### config.mk
export PLATFORM = asap7
export DESIGN_NAME = psum_wr_sched
export DESIGN_NICKNAME = d
export VERILOG_FILES = /design/src/rtl/psum_wr_sched_pkg.sv /design/src/rtl/psum_wr_sched_rr_pick.sv /design/src/rtl/psum_wr_sched.sv
export SDC_FILE = /design/constraint.sdc
export NUM_CORES = 2
export LEC_CHECK = 0
export ABC_AREA = 1
export CAP_MARGIN = 15
export CORE_ASPECT_RATIO = 0.9
export CORE_MARGIN = 1.2
export CORE_UTILIZATION = 35
export CORNER = WC
export CTS_CLUSTER_DIAMETER = 10
export DETAILED_ROUTE_END_ITERATION = 8
export DONT_BUFFER_PORTS = 1
export MAX_ROUTING_LAYER = M5
export PLACE_DENSITY_LB_ADDON = 0.05
export REMOVE_ABC_BUFFERS = 1
export SETUP_SLACK_MARGIN = 30.0
export SYNTH_ARGS = -nofsm -noshare
export SYNTH_HDL_FRONTEND = slang
export SYNTH_HIERARCHICAL = 1
export SYNTH_MINIMUM_KEEP_SIZE = 0
export SYNTH_SLANG_ARGS = --single-unit
### constraint.sdc
# times in ps, capacitances in fF
create_clock -name clk -period 2520 [get_ports clk]
set_input_delay 126 -clock clk [delete_from_list [all_inputs] [get_ports clk]]
set_output_delay 126 -clock clk [all_outputs]
set_load 2 [all_outputs]
### src/rtl/psum_wr_sched_pkg.sv
// Shared constants, FSM encoding and popcount for the PSUM write scheduler.
package psum_wr_sched_pkg;

  localparam int MAC_NUM   = 27;
  localparam int PSUM_NUM  = 9;
  localparam int MAC_ID_W  = 5;
  localparam int PSUM_ID_W = 4;
  localparam int CNT_W     = 16;

  typedef enum logic [1:0] {
    IDLE = 2'd0,
    RUN  = 2'd1,
    DONE = 2'd2
  } state_t;

  function automatic logic [CNT_W-1:0] popcnt(
    input logic [PSUM_NUM-1:0] v
  );
    logic [CNT_W-1:0] s;
    s = '0;
    for (int k = 0; k < PSUM_NUM; k++)
      s = s + CNT_W'(v[k]);
    return s;
  endfunction

endpackage

### src/rtl/psum_wr_sched_rr_pick.sv
// Per-bank picker: round-robin from ptr, or lowest index when
// PSUM_WR_SCHED_FIXPRI_EN is defined.
module rr_pick
  import psum_wr_sched_pkg::*;
(
  input  logic [MAC_NUM-1:0]  req,
  input  logic [MAC_ID_W-1:0] ptr,
  output logic [MAC_NUM-1:0]  gnt,
  output logic [MAC_ID_W-1:0] idx,
  output logic                vld
);

`ifdef PSUM_WR_SCHED_FIXPRI_EN
  logic unused_ptr;
  assign unused_ptr = ^ptr;

  always_comb begin
    idx = '0;
    for (int k = MAC_NUM-1; k >= 0; k--)
      if (req[k]) idx = MAC_ID_W'(k);
  end
`else
  logic [MAC_NUM-1:0]  rot;
  logic [MAC_ID_W-1:0] off;
  logic [MAC_ID_W:0]   sum;

  // rot[k] is req[(ptr+k) mod MAC_NUM]
  assign rot = MAC_NUM'({req, req} >> ptr);

  always_comb begin
    off = '0;
    for (int k = MAC_NUM-1; k >= 0; k--)
      if (rot[k]) off = MAC_ID_W'(k);
  end

  assign sum = {1'b0, ptr} + {1'b0, off};
  assign idx = (sum >= (MAC_ID_W+1)'(MAC_NUM))
             ? MAC_ID_W'(sum - (MAC_ID_W+1)'(MAC_NUM))
             : sum[MAC_ID_W-1:0];
`endif

  assign vld = |req;
  assign gnt = vld ? (MAC_NUM'(1) << idx) : '0;

endmodule

### src/rtl/psum_wr_sched.sv
// PSUM bank write scheduler with block write counter.
// Build option: PSUM_WR_SCHED_FIXPRI_EN selects fixed-priority banks.
module psum_wr_sched
  import psum_wr_sched_pkg::*;
(
  input  logic                          clk,
  input  logic                          rst,
  input  logic                          blk_sta,
  input  logic [CNT_W-1:0]              blk_len,
  input  logic [MAC_NUM-1:0]            mac_req,
  input  logic [PSUM_ID_W*MAC_NUM-1:0]  mac_idpsum,
  input  logic [PSUM_NUM-1:0]           psum_rdy,
  output logic [MAC_NUM-1:0]            mac_gnt,
  output logic [PSUM_NUM-1:0]           psum_wr_en,
  output logic [MAC_ID_W*PSUM_NUM-1:0]  psum_wr_sel,
  output logic                          blk_fnh,
  output logic                          err_badid,
  output logic                          err_over
);

  state_t              state;
  logic [CNT_W-1:0]    len;
  logic [CNT_W-1:0]    cnt;
  logic [CNT_W-1:0]    cnt_add;
  logic [CNT_W:0]      sum;
  logic                arb_en;
  logic                badid;
  logic [MAC_NUM-1:0]  cand [PSUM_NUM];
  logic [MAC_NUM-1:0]  pgnt [PSUM_NUM];
  logic [MAC_ID_W-1:0] pidx [PSUM_NUM];
  logic [MAC_ID_W-1:0] ptr  [PSUM_NUM];
  logic [PSUM_NUM-1:0] pvld;
  logic [MAC_NUM-1:0]  gnt_nxt;
  logic [PSUM_NUM-1:0] wr_nxt;

  assign sum     = {1'b0, cnt} + {1'b0, popcnt(psum_wr_en)};
  assign cnt_add = sum[CNT_W] ? '1 : sum[CNT_W-1:0];
  // stop granting once in-flight writes already reach the length
  assign arb_en  = (state == RUN) && (cnt_add < len);

  always_comb begin
    logic [PSUM_ID_W-1:0] bid;
    badid = 1'b0;
    for (int b = 0; b < PSUM_NUM; b++)
      cand[b] = '0;
    for (int i = 0; i < MAC_NUM; i++) begin
      bid = mac_idpsum[PSUM_ID_W*i +: PSUM_ID_W];
      if (mac_req[i] && bid >= PSUM_ID_W'(PSUM_NUM))
        badid = 1'b1;
      for (int b = 0; b < PSUM_NUM; b++)
        cand[b][i] = mac_req[i] & ~mac_gnt[i]
                   & (bid == PSUM_ID_W'(b));
    end
  end

  for (genvar b = 0; b < PSUM_NUM; b++) begin : g_bank
    rr_pick u_pick (
      .req (cand[b]),
      .ptr (ptr[b]),
      .gnt (pgnt[b]),
      .idx (pidx[b]),
      .vld (pvld[b])
    );
  end

  always_comb begin
    gnt_nxt = '0;
    wr_nxt  = '0;
    for (int b = 0; b < PSUM_NUM; b++)
      if (arb_en && psum_rdy[b] && pvld[b]) begin
        wr_nxt[b] = 1'b1;
        gnt_nxt   = gnt_nxt | pgnt[b];
      end
  end

`ifdef PSUM_WR_SCHED_FIXPRI_EN
  always_comb
    for (int b = 0; b < PSUM_NUM; b++)
      ptr[b] = '0;
`else
  always_ff @(posedge clk or posedge rst) begin
    if (rst) begin
      for (int b = 0; b < PSUM_NUM; b++)
        ptr[b] <= '0;
    end else begin
      for (int b = 0; b < PSUM_NUM; b++)
        if (wr_nxt[b])
          ptr[b] <= (pidx[b] == MAC_ID_W'(MAC_NUM-1))
                  ? '0 : pidx[b] + MAC_ID_W'(1);
    end
  end
`endif

  always_ff @(posedge clk or posedge rst) begin
    if (rst) begin
      state       <= IDLE;
      len         <= '0;
      cnt         <= '0;
      mac_gnt     <= '0;
      psum_wr_en  <= '0;
      psum_wr_sel <= '0;
      blk_fnh     <= 1'b0;
      err_badid   <= 1'b0;
      err_over    <= 1'b0;
    end else begin
      mac_gnt    <= gnt_nxt;
      psum_wr_en <= wr_nxt;
      for (int b = 0; b < PSUM_NUM; b++)
        if (wr_nxt[b])
          psum_wr_sel[MAC_ID_W*b +: MAC_ID_W] <= pidx[b];
      blk_fnh <= 1'b0;
      cnt     <= cnt_add;
      unique case (state)
        IDLE: begin
          if (blk_sta) begin
            state     <= RUN;
            len       <= blk_len;
            cnt       <= '0;
            err_badid <= 1'b0;
            err_over  <= 1'b0;
          end
        end
        RUN: begin
          if (cnt_add > len) err_over  <= 1'b1;
          if (badid)         err_badid <= 1'b1;
          if (cnt >= len) begin
            state   <= DONE;
            blk_fnh <= 1'b1;
          end
        end
        DONE:    state <= IDLE;
        default: state <= IDLE;
      endcase
    end
  end

endmodule

==> summary.md <==
| Metric | Value |
|---|---|
| Worst-Skew Late Latency | 121 ps |
| Outcome | completed |
| Die Footprint | 0.002849 mm² |
| # setup viols final | 0 |
| Largest net degree at the start of global routing | 50 |
| Avg Inst Size Synth | 0.1006 µm² |
| Cts repair resizes | 0 |
| Crit-path most repeated cell | NAND2x1 |
| GRT Total Usage | 17.41% |
| CTS sink count | 163 |
| Die X | 56.13 µm |
| Final Cycle Share | 69.16% |
| H-tree depth | 4 |
| Root buffer cell | BUFx16f |
| Total iterations of the first detailed-routing run | 4 |
| Number of distinct library cells after synthesis | 43 |
| Worst Hold Class | input port to asynchronous set/reset pin |
| First-pass GRT wire length | 45,530 µm |
| Rel. slew slack | 15.22% |
| I/O Buffers | 0 |
| Routed Wire Length | 33,100 µm |
| Synth-to-Final Area Change | -0.8095% |
| CP endpoint kind | register |
| CP max-delay cell | FAx1 |
| Row count | 178 |
| Compound-cell area share of the yosys netlist | 39.69% |
| Routability cong. | 0.7304 |
| Core Box Area | 0.002580 mm² |
| DP HPWL | 28,240 µm |
| Share of cells above drive strength 1 | 13.59% |
| CP Launch Type | register |
| Worst path bufs/invs | 6 |
| Largest delay share family, worst path | simple AND/OR/NAND/NOR gates |
| Die Y | 50.76 µm |
| Maximum buffer depth of the clock tree | 3 |
| DRC Markers | 0 |
| Reg2Reg Depth | 26 |
| WL per Instance | 3.510 µm |
| Via Count | 75,990 |
| IO Count | 247 |
| CP peak stage delay | 168 ps |
| Async SR Flop Fraction | 100.0% |
| Post-synth top flop | DFFASRHQNx1 |
| CP required | 2588 ps |
| DR vias/cell | 8.058 |
| Fmax | 0.5738 GHz |
| Area share of the largest cell type after synthesis | 16.18% |
| Flops & latches, synth | 163 |
| Vias in the first global route | 65,550 |
| WP depth | 26 |
| Post-synthesis adder-cell area fraction | 0.4232% |
| RSZ-0062 raised after global routing | false |
| GRT overflow | 0 |
| CTS tree | built |
| Sequential fraction of the synthesis area | 6.794% |
| Hold Vio Cnt, Final | 0 |
| Simple-Gate Fraction of Synth Area | 37.82% |
| Post-DRT Antenna Nets | 0 |
| Synth cell count leaders | INVx1, AOI21x1, OAI21x1 |
| N_diodes | 0 |
| Filler cells | 13,950 |
| Fin nets | 9,066 |
| Most numerous cell in the Yosys netlist | INVx1 |
| Clk slew on worst S/H paths | 22 ps |
| Starting Density | 35.26% |
| Post-synthesis instance total | 9,037 |
| Final Critical Period | 1743 ps |
| Num CTS Buffers | 25 |
| Mapped cell area | 909.5 µm² |
| First DRT Iteration DRCs | 1,151 |
| Largest family of logic cells by synthesized area | compound AO/OA/AOI/OAI gates |
| Setup Total Neg Slack | 0 ps |
| CP Class | register to register |
| Crit path max fanout | 43 |
| Critical path arrival | 1811 ps |
| Fin Clk Skew | 15.63 ps |
| Ys Warns | 41 |
| Synth area leader | AOI21x1 |
| Area contributors post-synth | AOI21x1, OAI21x1, NOR2x1 |
| Maximum Capacitance Violations | 0 |
| Post-synthesis xor/xnor area fraction | 1.552% |
| Worst Tran Pin Value | 271.3 ps |
| Slew Viols, Final | 0 |
placed cells by master (no fill, tap or decap), types with 49 or more instances in the layout:
| cell | instances |
|---|---|
| OR3x1 | 90 |
| INVx1 | 1424 |
| OA21x2 | 261 |
| NAND2x1 | 899 |
| NAND2x2 | 81 |
| NAND3x1 | 212 |
| BUFx2 | 105 |
| TIEHIx1 | 163 |
| AO21x1 | 433 |
| XOR2x2 | 84 |
| DFFASRHQNx1 | 163 |
| OAI21x1 | 1215 |
| NOR3x1 | 157 |
| AOI21x1 | 1262 |
| INVx2 | 118 |
| INVx3 | 49 |
| NOR2x1 | 1121 |
| AND3x1 | 382 |
| AND2x2 | 318 |
metrics by stage:
step / util [%] / hold WS [ps] / setup WS (ps) / area, µm² / instances
CTS: 34.97 / 8.525 / 754.7 / 902.1 / 9430
floorplan: - / 80.08 / 467.0 / 864.6 / 8729
detailed placement: 34.54 / 86.83 / 771.7 / 890.9 / 9380
global route: 34.97 / 24.04 / 668.9 / 902.1 / 9430
global placement: 34.54 / 85.89 / 776.3 / 890.9 / 9380
finish: 34.97 / 29.57 / 777.3 / 902.1 / 9430
cells by family (layout without fill, tap and decap cells):
kind of cell             after synthesis  after routing
AO/OA/AOI/OAI                       3226           3226
XOR/XNOR                              88             88
adder cells (fa/ha/maj)               21             21
buffers and inverters               2077           1772
flip-flops                           163            163
other                                  1            163
AND/OR/NAND/NOR                     3461           3461
worst paths after layout:
check	from	end	slack [ps]
worst max-delay path	psum_wr_en[1]	mac_gnt[16]	777
worst min-delay path	rst	len[7]	30
worst max register to register	psum_wr_en[1]	mac_gnt[16]	777
worst min register to register	psum_wr_sel[35]	psum_wr_sel[35]	86
max in group asynchronous	rst	psum_wr_sel[21]	2149
min in group clk	blk_len[11]	len[11]	34
metal layers:
layer	up-vias	global-route usage (%)	part of all wire (%)	routed length, µm
M4	314	5.052	9.2	3039
M7	-	-	0	0
M3	3235	24.88	45	14740
M1	28940	-	-	-
M6	0	-	0	0
M5	0	2.781	3.3	1086
M2	43500	32.79	43	14240
final cells by class:
class	count	area, µm²	share of cell area, %
Sequential cell	163	61.79	6.849
Clock inverter	4	0.3208	0.03556
Inverter	1607	74.18	8.223
Tie cell	163	7.130	0.7903
Clock buffer	29	9.681	1.073
Timing Repair Buffer	132	10.45	1.159
Multi-Input combinational cell	6796	722.9	80.14
Tap cell	536	15.63	1.733
what timing repair did:
action | in CTS | in global routing
endpoints found under the hold margin | 44 | 0
setup buffers | 0 | 0
hold buffers | 17 | 0
sequential cells by signal, indices dropped and copies added, names as in the netlist, 2 cells and up:
name,cells
cnt,16
len,16
mac_gnt,27
psum_wr_en,9
psum_wr_sel,45
ptr,45
state,2
Power is not shown: default switching activity piles up to over one toggle a cycle in this logic, so the estimate is an artifact.
